===== config.mk =====
export PLATFORM = ihp-sg13g2
export DESIGN_NAME = pcount_acq_ctrl
export DESIGN_NICKNAME = d
export VERILOG_FILES = /design/src/rtl/pcount_pkg.sv /design/src/rtl/pcount_evt_fifo.sv /design/src/rtl/pcount_acq_ctrl.sv
export SDC_FILE = /design/constraint.sdc
export NUM_CORES = 1
export LEC_CHECK = 0
export ABC_AREA = 1
export BUFFER_PORTS_ARGS = -buffer_cell sg13g2_buf_2
export CAP_MARGIN = 20
export CORE_MARGIN = 22
export CORE_UTILIZATION = 35
export CTS_CLUSTER_SIZE = 4
export DETAILED_ROUTE_END_ITERATION = 12
export MAX_ROUTING_LAYER = Metal4
export PLACE_DENSITY = 0.61
export SLEW_MARGIN = 40
export SYNTH_ARGS = -nofsm -noshare
export SYNTH_HDL_FRONTEND = slang
export SYNTH_HIERARCHICAL = 1
export SYNTH_SLANG_ARGS = --single-unit

===== constraint.sdc =====
create_clock -name clk -period 2.6 [get_ports clk]
set_clock_uncertainty 0.05 [all_clocks]
set_input_delay 0.26 -clock clk [delete_from_list [all_inputs] [get_ports clk]]
set_output_delay 0.26 -clock clk [all_outputs]
set_load 0.02 [all_outputs]

===== src/rtl/pcount_pkg.sv =====
// Shared types and constants for the pulse-counter acquisition controller.
// Latency: n/a (types, constants and one width helper only).
// Backpressure: n/a.
package pcount_pkg;

  typedef enum logic [1:0] {
    ST_IDLE  = 2'd0,
    ST_ARM   = 2'd1,
    ST_RUN   = 2'd2,
    ST_DRAIN = 2'd3
  } state_t;

  localparam int EVT_LATCH_W = 8;
  localparam int DROP_MAX    = 255;

  // Event word is {timestamp, latch word}.
  function automatic int evt_w(input int ts_w);
    return ts_w + EVT_LATCH_W;
  endfunction

endpackage


===== src/rtl/pcount_evt_fifo.sv =====
// Show-ahead event FIFO: head word is visible on pop_data whenever empty=0.
// Latency: a push is visible at the head one cycle later; a pop frees an entry in the same cycle.
// Backpressure: a push is refused when full, unless a pop happens in the same cycle.
// Ports: clk/rst_n, clr (synchronous flush), push/push_data, pop/pop_data, full/empty.
module pcount_evt_fifo #(
  parameter int DEPTH = 8,
  parameter int WIDTH = 24
) (
  input  logic             clk,
  input  logic             rst_n,
  input  logic             clr,
  input  logic             push,
  input  logic [WIDTH-1:0] push_data,
  input  logic             pop,
  output logic [WIDTH-1:0] pop_data,
  output logic             full,
  output logic             empty
);

  localparam int AW = $clog2(DEPTH);

  // One extra pointer bit separates full from empty when the indices match.
  logic [AW:0]       wr_ptr;
  logic [AW:0]       rd_ptr;
  logic [WIDTH-1:0]  mem [DEPTH];
  logic              do_pop;
  logic              do_push;

  assign empty   = (wr_ptr == rd_ptr);
  assign full    = (wr_ptr[AW] != rd_ptr[AW]) && (wr_ptr[AW-1:0] == rd_ptr[AW-1:0]);
  assign do_pop  = pop && !empty;
  assign do_push = push && (!full || do_pop);

  // Storage is not reset; the head is forced to zero while empty instead.
  assign pop_data = empty ? '0 : mem[rd_ptr[AW-1:0]];

  always_ff @(posedge clk or negedge rst_n) begin
    if (!rst_n) begin
      wr_ptr <= '0;
      rd_ptr <= '0;
    end else if (clr) begin
      wr_ptr <= '0;
      rd_ptr <= '0;
    end else begin
      if (do_push) wr_ptr <= wr_ptr + (AW+1)'(1);
      if (do_pop)  rd_ptr <= rd_ptr + (AW+1)'(1);
    end
  end

  always_ff @(posedge clk) begin
    if (do_push && !clr) mem[wr_ptr[AW-1:0]] <= push_data;
  end

endmodule


===== src/rtl/pcount_acq_ctrl.sv =====
// Acquisition controller: opens a counter window, timestamps trigger edges, queues latch words.
// Latency: trigger edge at cycle M shows as evt_valid at M+1 (empty FIFO); stop takes effect next cycle.
// Backpressure: evt_valid/evt_ready; edges that meet a full FIFO without a same-cycle pop are dropped and counted.
// Ports: start/stop/window_len control, ctr_en to the counter, trig_in/latch_in from it,
//        evt_data/evt_valid/evt_ready to the reader, busy/done/drop_cnt status.
module pcount_acq_ctrl
  import pcount_pkg::*;
#(
  parameter int DEPTH = 8,
  parameter int TS_W  = 16
) (
  input  logic                        clk,
  input  logic                        rst_n,
  input  logic                        start,
  input  logic                        stop,
  input  logic [TS_W-1:0]             window_len,
  output logic                        ctr_en,
  input  logic                        trig_in,
  input  logic [EVT_LATCH_W-1:0]      latch_in,
  output logic [TS_W+EVT_LATCH_W-1:0] evt_data,
  output logic                        evt_valid,
  input  logic                        evt_ready,
  output logic                        busy,
  output logic                        done,
  output logic [7:0]                  drop_cnt
);

  state_t          state;
  state_t          state_nxt;
  logic [TS_W-1:0] ts;
  logic [TS_W-1:0] win_len_q;
  logic            trig_q;
  logic            trig_edge;
  logic            win_end;
  logic            fifo_full;
  logic            fifo_empty;
  logic            fifo_clr;

  assign ctr_en    = (state == ST_RUN);
  assign busy      = (state != ST_IDLE);
  assign evt_valid = !fifo_empty;
  assign fifo_clr  = (state == ST_ARM);
  assign trig_edge = (state == ST_RUN) && trig_in && !trig_q;
  // A zero length never matches, so an unlimited window just lets ts wrap.
  assign win_end   = (win_len_q != '0) && (ts == win_len_q - TS_W'(1));

  always_comb begin
    state_nxt = state;
    case (state)
      ST_IDLE:  if (start) state_nxt = ST_ARM;
      ST_ARM:   state_nxt = stop ? ST_DRAIN : ST_RUN;
      ST_RUN:   if (stop || win_end) state_nxt = ST_DRAIN;
      ST_DRAIN: if (fifo_empty) state_nxt = ST_IDLE;
      default:  state_nxt = ST_IDLE;
    endcase
  end

  always_ff @(posedge clk or negedge rst_n) begin
    if (!rst_n) begin
      state     <= ST_IDLE;
      ts        <= '0;
      win_len_q <= '0;
      trig_q    <= 1'b0;
      drop_cnt  <= '0;
      done      <= 1'b0;
    end else begin
      state  <= state_nxt;
      done   <= (state == ST_DRAIN) && fifo_empty;
      // Cleared in ARM so a trigger already high when RUN begins counts as an edge.
      trig_q <= (state == ST_ARM) ? 1'b0 : trig_in;
      if (state == ST_ARM) begin
        ts        <= '0;
        win_len_q <= window_len;
        drop_cnt  <= '0;
      end else if (state == ST_RUN) begin
        ts <= ts + TS_W'(1);
        // Full implies non-empty, so evt_ready alone means a pop frees the slot.
        if (trig_edge && fifo_full && !evt_ready && (drop_cnt != 8'(DROP_MAX)))
          drop_cnt <= drop_cnt + 8'd1;
      end
    end
  end

  pcount_evt_fifo #(
    .DEPTH (DEPTH),
    .WIDTH (evt_w(TS_W))
  ) u_fifo (
    .clk       (clk),
    .rst_n     (rst_n),
    .clr       (fifo_clr),
    .push      (trig_edge),
    .push_data ({ts, latch_in}),
    .pop       (evt_ready),
    .pop_data  (evt_data),
    .full      (fifo_full),
    .empty     (fifo_empty)
  );

endmodule


==> results of run 1 <==
==> kinds of logic after synthesis <==
kind of cell,after synthesis,share of synthesized area
buffers and inverters,223,0.0762
AOI/OAI and AO/OA,330,0.134
and+or+nand+nor,651,0.229
xor gates and xnor gates,16,0.0103
other,1,0.000321
DFF,244,0.528
muxes,27,0.0216
==> worst max-delay path: cells and delay by family (launching register included) <==
| family | cells | cell delay [ns] |
|---|---|---|
| buffers and inverters | 6 | 1.07 |
| AO/OA/AOI/OAI | 4 | 0.38 |
| flip-flops | 1 | 0.22 |
==> area by class of cell <==
class                      count  area [sq um]
fill                        3862         35600
clock buffer                  81          3650
inverter                     126           689
tie                          192          1390
multi-input combinational   1024          8950
timing repair buffer         237          2080
sequential                   244         12000
==> through the flow <==
step                area [sq um]  hold slack [ns]
floorplan                  24000            0.215
global placement           24700            0.226
detailed placement         24700            0.231
CTS                        28700          0.00709
global route               28700          0.00795
finish                     28700           0.0379
==> registers in the layout (all words and copies together) (netlist names) <==
register       cells
u_fifo/mem       192
win_len_q         16
u_fifo/rd_ptr      4
done               1
u_fifo/wr_ptr      4
drop_cnt           8
state              2
trig_q             1
ts                16
==> metal layers <==
layer / global-route usage / vias up
Metal5: - / -
Metal4: 0.00111 / 0
Metal3: 0.114 / 202
Metal2: 0.169 / 4824
Metal1: - / 5730
==> path summary, 6_finish.rpt <==
check                                               end  slack, ns  cells past startpoint
hold / removal               u_fifo/mem[3][5]$_DFFE_PP_       0.04                      3
min in group asynchronous     win_len_q[14]$_DFFE_PN0P_       0.38                      2
setup / recovery                            evt_data[0]       0.23                     10
hold reg to reg              u_fifo/mem[1][3]$_DFFE_PP_       0.23                      2
max in group asynchronous  u_fifo/wr_ptr[0]$_DFFE_PN0P_       1.43                      5
setup reg to reg             u_fifo/mem[2][3]$_DFFE_PP_       0.40                     10
==> power breakdown <==
part           internal [uW]  total [uW]  switching, uW
clock                   4480        6090           1610
combinational            802        2460           1660
sequential              5600        5760            165
total                  10900       14300           3430
==> cells in the final DEF, fill, tap and decap left out, types with 21 or more instances in the layout <==
master           n
nor2_1          63
dlygate4sd3_1   21
nand3_1        131
inv_1          124
buf_1          143
dfrbpq_1       244
nand2b_1        27
o21ai_1        227
a22oi_1         25
buf_16          80
buf_2           70
nand2_1        377
mux2_1          27
a21oi_1         77
tiehi          192
==> what timing repair did <==
action,in CTS,in global routing
setup endpoints to repair,0,0
hold buffers,21,0
hold endpoints to repair,25,0
==> impl_metrics.toml, run 1 <==
[outcome]
run_status = "complete, but fails checks"
violations = "fanout limit"

[cts]
cts_max_level = 4
cts_buffers = 78
cts_resized = 0
cts_tree = "built"
clockBufferDepth = 3
clk_pin_slew_worst_paths_ns = 0.02
cts.sinks = 244
clock_tree.root_cell = "buf_8"
insertion_delay_ns = 0.39
cts_setup_buffers = 0

[floorplan]
fp.dieW_um = 298
core_sq_um = 64300
rows = 67
die_area_sq_um = 89000
taps = 0
ios = 66
die-height_um = 298
start_util = 0.352

[placed_design]
detailedPlace.worstSlack_ns = 0.416
routabilityCongestion = 0.625
numPortBuffers = 65
dp_hpwl_um = 35000
dp_cells = 1802

[yosys]
synth_most_common_cell = "nand2_1"
synth-main-ff-cell = "dfrbpq_1"
yosys.area.top_type = "dfrbpq_1"
syn_inst = 1492
synth_common_cells = "nand2_1 (377), dfrbpq_1 (244), o21ai_1 (227), nand3_1 (131), inv_1 (124)"
yosys_warnings = 4
synth.area.top_cells = "dfrbpq_1 (53%), nand2_1 (12%), o21ai_1 (9.1%)"
synth_top_cell_area_share = 0.528
syn_avg_cell_area_sq_um = 15.2
seq_area_frac_synth = 0.528
synthDistinctLibCells = 30
yosys_register_bits = 244
synthesis.area_sq_um = 22600

[critical_path]
path_cells = "buf_2 > inv_1 > buf_1 > buf_1 > buf_1 > o21ai_1 > o21ai_1 > o21ai_1 > a21oi_1 > buf_2"
max_stage_delay_ns = 0.22
crit_path_end_kind = "primary output"
r2r-start = "state[1]$_DFFE_PN0P_"
crit_path_start_kind = "flip-flop"
criticalPathCategory = "reg -> out"
arrival_ns = 2.06
cp_max_fo = 8
crit_path_top_delay_cell = "dfrbpq_1"
cp.required_ns = 2.29
startpoint = "u_fifo/rd_ptr[2]$_DFFE_PN0P_"

[sta]
slew_viol_final = 0
worst_slew_pin_slew_ns = 0.454
relSlewSlack = 0.819
hold_viol_final = 0
setup_viol = 0
rsz0062_at_grt = "false"
setup_tns_ns = 0
period_minus_slack_ns = 2.37
clock.fmax_mhz = 422
fanout_violations = 1
setup_ws_ns = 0.231
fin_crit_sh = 0.911

[global_route]
grt_pass1_wl_um = 72900
antenna_found_initial = 0
grt_pass1_vias = 10880
grt_overflow = 0
grt_max_degree = 17
grtUsageTotal = 0.0964

[route]
routed_wl_um = 46600
avgViaCountPerCell = 5.65
metal2_length_um = 24400
wl_metal3_um = 21000
post-route-drc-count = 0
wl_metal4_um = 1260
wl_per_cell_um = 24.5
ant_nets = 0
highest_layer = "Metal4"
drtIter0Drc = 485
vias = 10756
drt_pass1_iterations = 5

[cells_and_area]
nets = 1933
instances_no_fill = 1904
diodes = 0
drive_gt1_frac = 0.0919
fin_util = 0.446
area_delta_synth_final_pct = 26.9

[hold_path]
min_from = "latch_in[5]"
hp-class = "in -> reg"

[power]
power.density_nw_per_um2 = 498
power_uw = 14300
p_leak_uw = 2.40
ir_worst_vdd_mv = 13.9

[run]
max-cap-violations = 0
Note: power is estimated with default switching activity, not from simulation.
==> run 2: changes to the inputs <==
--- a/config.mk
+++ b/config.mk
@@ -6,8 +6,10 @@
 export NUM_CORES = 1
 export LEC_CHECK = 0
 export ABC_AREA = 1
+export ABC_CLOCK_PERIOD_IN_PS = 2600
 export BUFFER_PORTS_ARGS = -buffer_cell sg13g2_buf_2
 export CAP_MARGIN = 20
+export CORE_ASPECT_RATIO = 2
 export CORE_MARGIN = 22
 export CORE_UTILIZATION = 35
 export CTS_CLUSTER_SIZE = 4
==> run 2 against run 1 <==
  * The run still ends with fanout limit unresolved
  * Final cell count fell by 0.68%
  * Non-clock buffer count fell by 13
  * Worst setup slack better by 0.14 ns
  * First-iteration DRC count is 31% higher
  * Global-route usage up 0.26 points
  * Register-to-register slack got worse by 0.03 ns
  * Via count increased by 1.5%
  * Die area up 1.5%
  * Total power rose by 0.20%
  * Fmax is 6.0% higher
  * Critical path type is now reg -> reg
  * Largest power group unchanged
==> impl_metrics.toml, run 2 (synthesis gave the netlist of run 1 again) <==
[placed_design]
dp_cells = 1810
dp_hpwl_um = 37500
numPortBuffers = 65
routabilityCongestion = 0.616

[critical_path]
rr_endpoint = "u_fifo/mem[1][15]$_DFFE_PP_"
path_cells = "inv_2 > nor2_1 > inv_1 > nor3_1 > nand3_1 > nor2b_1 > buf_2 > buf_1 > nand3_1 > nand2_1"
max_stage_delay_ns = 0.35
crit_path_start_kind = "flip-flop"
criticalPathCategory = "reg -> reg"
arrival_ns = 2.37
crit_path_end_kind = "flip-flop"
crit_top_cell = "nand3_1"
r2r-start = "state[1]$_DFFE_PN0P_"
cp_max_fo = 8
r2r_cells = 10
rrSetupSlack_ns = 0.37
cp.required_ns = 2.73
crit_path_top_delay_cell = "nor2b_1"

[power]
p_sw_frac = 0.240
comb_power_share = 0.173
p_leak_uw = 2.36
switching_power_uw = 3430
ir_worst_vdd_mv = 11.3
power.density_nw_per_um2 = 504
pwr-share-clk = 0.425
internal-power_uw = 10900
seq_power_share = 0.402

[sta]
fin_crit_sh = 0.859
worst_slew_pin_slew_ns = 0.499
clock.fmax_mhz = 448
setup_viol = 0
slew_viol_final = 0
hold_viol_final = 0
fanout_violations = 1
rsz0062_at_grt = "false"
setup_tns_ns = 0
period_minus_slack_ns = 2.23
hold_slack_ns = 0.0732
relSlewSlack = 0.801

[cells_and_area]
nets = 1920
largest_reg_flops = 192
fillers = 3901
diodes = 0
area_delta_synth_final_pct = 25.7
drive_gt1_frac = 0.0947
instances_no_fill = 1891
layout_commonest_cell = "nand2_1"
final_cell_mix = "nand2_1 (377), dfrbpq_1 (244), o21ai_1 (227), tiehi (192), buf_1 (147)"

[floorplan]
ios = 66
die-height_um = 404
start_util = 0.355
fp.dieW_um = 224
die_area_sq_um = 90300
rows = 94
core_sq_um = 63800
taps = 0

[route]
post-route-drc-count = 0
routed_wl_um = 48700
avgViaCountPerCell = 5.78
drt_pass1_iterations = 5
ant_nets = 0
wl_per_cell_um = 25.7
vias = 10921
drtIter0Drc = 636

[cts]
cts_max_level = 4
cts_setup_buffers = 0
insertion_delay_ns = 0.31
clock_tree.root_cell = "buf_16"
clockBufferDepth = 3
cts.sinks = 244
hold_buffers = 0
cts_tree = "built"
cts_resized = 0
clk_pin_slew_worst_paths_ns = 0.02
cts_buffers = 78

[hold_path]
min_delay_worst_endpoint = "win_len_q[0]$_DFFE_PN0P_"
hp-class = "in -> reg"
hold_depth = 3
min_from = "window_len[0]"

[global_route]
grt_max_degree = 17
antenna_found_initial = 0
grt_pass1_vias = 10716
grtUsageTotal = 0.0990
grt_pass1_wl_um = 74500
grt_overflow = 0

[run]
max-cap-violations = 0

[outcome]
violations = "fanout limit"
run_status = "complete, but fails checks"
==> run 2: cell count changes in the layout (fill, tap and decap cells not counted) <==
cell           delta
dlygate4sd3_1    -21
buf_2             +4
buf_8             -1
buf_16            +1
buf_1             +4
==> run 2: critical path, delay by kind of cell, from the launching register on <==
kind | cells | cell delay, ns
and+or+nand+nor | 6 | 1.22
DFF | 1 | 0.19
buffers and inverters | 4 | 0.65
==> run 2: power by group through the flow <==
stage	sequential, uW	combinational (uW)	clock (uW)
after global routing	5790	2800	6320
after CTS	5760	2520	6150
after global placement	5790	2480	0
after floorplan	5750	1630	0
final	5760	2480	6100
after detailed placement	5800	2500	0
==> run 2: worst max-delay path by stage <==
stage | slack (ns) | end | from | cells after the start
4_1_cts | 0.34 | u_fifo/mem[1][15]$_DFFE_PP_ | state[1]$_DFFE_PN0P_ | 10
3_5_place_dp | 0.33 | u_fifo/mem[1][15]$_DFFE_PP_ | state[1]$_DFFE_PN0P_ | 10
5_1_grt | 0.06 | u_fifo/mem[0][18]$_DFFE_PP_ | state[1]$_DFFE_PN0P_ | 10
6_report | 0.37 | u_fifo/mem[1][15]$_DFFE_PP_ | state[1]$_DFFE_PN0P_ | 10
3_3_place_gp | 0.42 | u_fifo/mem[1][15]$_DFFE_PP_ | state[1]$_DFFE_PN0P_ | 10
2_1_floorplan | 0.91 | ts[15]$_DFFE_PN0P_ | ts[0]$_DFFE_PN0P_ | 21
==> run 2: area by class of cell <==
class	instances	area (sq um)	area share
timing repair buffer	224	1800	0.0633
inverter	126	689	0.0242
sequential	244	12000	0.420
clock buffer	81	3670	0.129
multi-input combinational	1024	8950	0.314
tie	192	1390	0.0490
==> run 2: stage by stage <==
| step | total power [uW] | setup WS (ns) | utilization | cell area [sq um] |
|---|---|---|---|---|
| after global routing | 14900 | 0.0649 | 0.446 | 28500 |
| after floorplan | 7380 | 0.911 | - | 24000 |
| final | 14300 | 0.366 | 0.446 | 28500 |
| after global placement | 8270 | 0.423 | 0.388 | 24800 |
| after CTS | 14400 | 0.343 | 0.446 | 28500 |
| after detailed placement | 8300 | 0.330 | 0.388 | 24800 |
==> run 2: per-layer routing <==
metal / wire (um) / track usage / vias up
Metal1: - / - / 5718
Metal2: 28900 / 0.202 / 4915
Metal3: 17500 / 0.0918 / 288
Metal4: 2240 / 0.00481 / 0
Metal5: 0 / - / -
==> run 3: changes to the inputs <==
--- a/config.mk
+++ b/config.mk
@@ -14,6 +14,7 @@
 export CORE_UTILIZATION = 35
 export CTS_CLUSTER_SIZE = 4
 export DETAILED_ROUTE_END_ITERATION = 12
+export HOLD_SLACK_MARGIN = 0.08
 export MAX_ROUTING_LAYER = Metal4
 export PLACE_DENSITY = 0.61
 export SLEW_MARGIN = 40
==> run 3 against run 2 <==
  * The run still ends with fanout limit unresolved
  * Final area rose by 1.1%
  * Flip-flop and latch count unchanged
  * Wire length up 0.33%
  * Final cell count grew 1.1%
  * Combinational power about the same
  * Sequential power about the same
  * Count of clock-buffer cells in the layout is the same
  * Largest cell class unchanged
  * Largest power group unchanged
==> impl_metrics.toml, run 3 (synthesis gave the netlist of run 1 again) <==
[outcome]
run_status = "complete, but fails checks"
violations = "fanout limit"

[route]
avgViaCountPerCell = 5.76
drtIter0Drc = 645
post-route-drc-count = 0
ant_nets = 0
drt_pass1_iterations = 5
routed_wl_um = 48800
wl_per_cell_um = 25.6
vias = 11013

[critical_path]
rrSetupSlack_ns = 0.36
crit_top_cell = "nand3_1"
cp_max_fo = 8
rr_endpoint = "u_fifo/mem[1][15]$_DFFE_PP_"
crit_path_end_kind = "flip-flop"
arrival_ns = 2.38
path_cells = "inv_2 > nor2_1 > inv_1 > nor3_1 > nand3_1 > nor2b_1 > buf_2 > buf_1 > nand3_1 > nand2_1"
criticalPathCategory = "reg -> reg"
cp_num_buf_inv = 4
r2r-start = "state[1]$_DFFE_PN0P_"
r2r_cells = 10
crit_path_start_kind = "flip-flop"
crit_path_top_delay_cell = "nor2b_1"
max_stage_delay_ns = 0.35
startpoint = "state[1]$_DFFE_PN0P_"
critPathTopFamily = "simple AND/OR/NAND/NOR gates"
cp.required_ns = 2.74

[floorplan]
fp.dieW_um = 224
taps = 0
core_sq_um = 63800
rows = 94
die-height_um = 404
die_area_sq_um = 90300
start_util = 0.355
ios = 66

[cts]
clock_tree.root_cell = "buf_16"
cts.sinks = 244
cts_tree = "built"
insertion_delay_ns = 0.31
cts_max_level = 4
cts_buffers = 78
clk_pin_slew_worst_paths_ns = 0.02
cts_setup_buffers = 0
clockBufferDepth = 3

[global_route]
antenna_found_initial = 0
grt_pass1_vias = 10759
grt_overflow = 0
grt_pass1_wl_um = 74800
grt_max_degree = 17
grtUsageTotal = 0.0993

[sta]
slew_viol_final = 0
rsz0062_at_grt = "false"
period_minus_slack_ns = 2.24
clock.fmax_mhz = 446
worst_slew_pin_slew_ns = 0.507
setup_viol = 0
fin_crit_sh = 0.863
setup_ws_ns = 0.356
setup_tns_ns = 0
relSlewSlack = 0.798
fanout_violations = 1
hold_viol_final = 0

[power]
p_leak_uw = 2.35
comb_power_share = 0.174
p_sw_frac = 0.239
seq_power_share = 0.401
internal-power_uw = 10900
pwr-share-clk = 0.425
switching_power_uw = 3430
power.density_nw_per_um2 = 499
ir_worst_vdd_mv = 11.3

[cells_and_area]
area_delta_synth_final_pct = 27.2
drive_gt1_frac = 0.0937
instances_no_fill = 1911
largest_reg_flops = 192
final_cell_mix = "nand2_1 (377), dfrbpq_1 (244), o21ai_1 (227), tiehi (192), buf_1 (147)"
diodes = 0
nets = 1940
layout_commonest_cell = "nand2_1"

[run]
max-cap-violations = 0

[placed_design]
dp_cells = 1810
dp_hpwl_um = 37500
detailedPlace.worstSlack_ns = 0.330
routabilityCongestion = 0.616
numPortBuffers = 65

[hold_path]
min_delay_worst_endpoint = "u_fifo/mem[1][7]$_DFFE_PP_"
hp-class = "in -> reg"
hold_depth = 3
min_from = "latch_in[7]"
==> run 3: cell types whose count changed in the layout (fill, tap and decap cells not counted), sizes merged <==
cell,before,now
dlygate4sd3,0,20
==> run 3: tightest hold or removal path, stage by stage <==
cell     delay [ns]
buf_2          0.08
nand3_1        0.05
nand2_1        0.04
==> run 3: per-stage QoR <==
stage | util | power, uW | hold slack, ns | cell area, sq um
6_report | 0.451 | 14400 | 0.121 | 28800
5_1_grt | 0.451 | 14900 | 0.0937 | 28800
4_1_cts | 0.451 | 14400 | 0.0803 | 28800
3_5_place_dp | 0.388 | 8300 | 0.229 | 24800
3_3_place_gp | 0.388 | 8270 | 0.226 | 24800
2_1_floorplan | - | 7380 | 0.215 | 24000
==> run 3: power by group through the flow <==
| stage | logic (uW) | clock network (uW) | registers (uW) |
|---|---|---|---|
| after floorplan | 1630 | 0 | 5750 |
| after global placement | 2480 | 0 | 5790 |
| after detailed placement | 2500 | 0 | 5800 |
| after CTS | 2530 | 6150 | 5760 |
| after global routing | 2820 | 6320 | 5790 |
| final | 2500 | 6090 | 5760 |
==> run 3: cell type report <==
type | instances | area (sq um)
clock buffers | 81 | 3670
fillers | 3876 | 35000
inverters | 126 | 689
multi-input cells | 1024 | 8950
flip-flops and latches | 244 | 12000
tie cells | 192 | 1390
repair buffers | 244 | 2130
==> run 3: worst max path at each step <==
stage,slack (ns),cells past startpoint,to
2_1_floorplan,0.91,21,ts[15]$_DFFE_PN0P_
3_3_place_gp,0.42,10,u_fifo/mem[1][15]$_DFFE_PP_
3_5_place_dp,0.33,10,u_fifo/mem[1][15]$_DFFE_PP_
4_1_cts,0.34,10,u_fifo/mem[1][15]$_DFFE_PP_
5_1_grt,0.06,10,u_fifo/mem[0][18]$_DFFE_PP_
6_report,0.36,10,u_fifo/mem[1][15]$_DFFE_PP_
==> run 3: what timing repair did <==
item	in CTS	in global routing
setup endpoints to repair	0	0
resized for setup	0	0
hold buffers	20	0
endpoints found under the hold margin	27	0
==> run 3: per-layer routing <==
metal   up-vias  routed length [um]  global-route usage
Metal1     5760                   -                   -
Metal2     4950               28900               0.204
Metal3      303               17500              0.0918
Metal4        0                2500             0.00481
Metal5        -                   0                   -
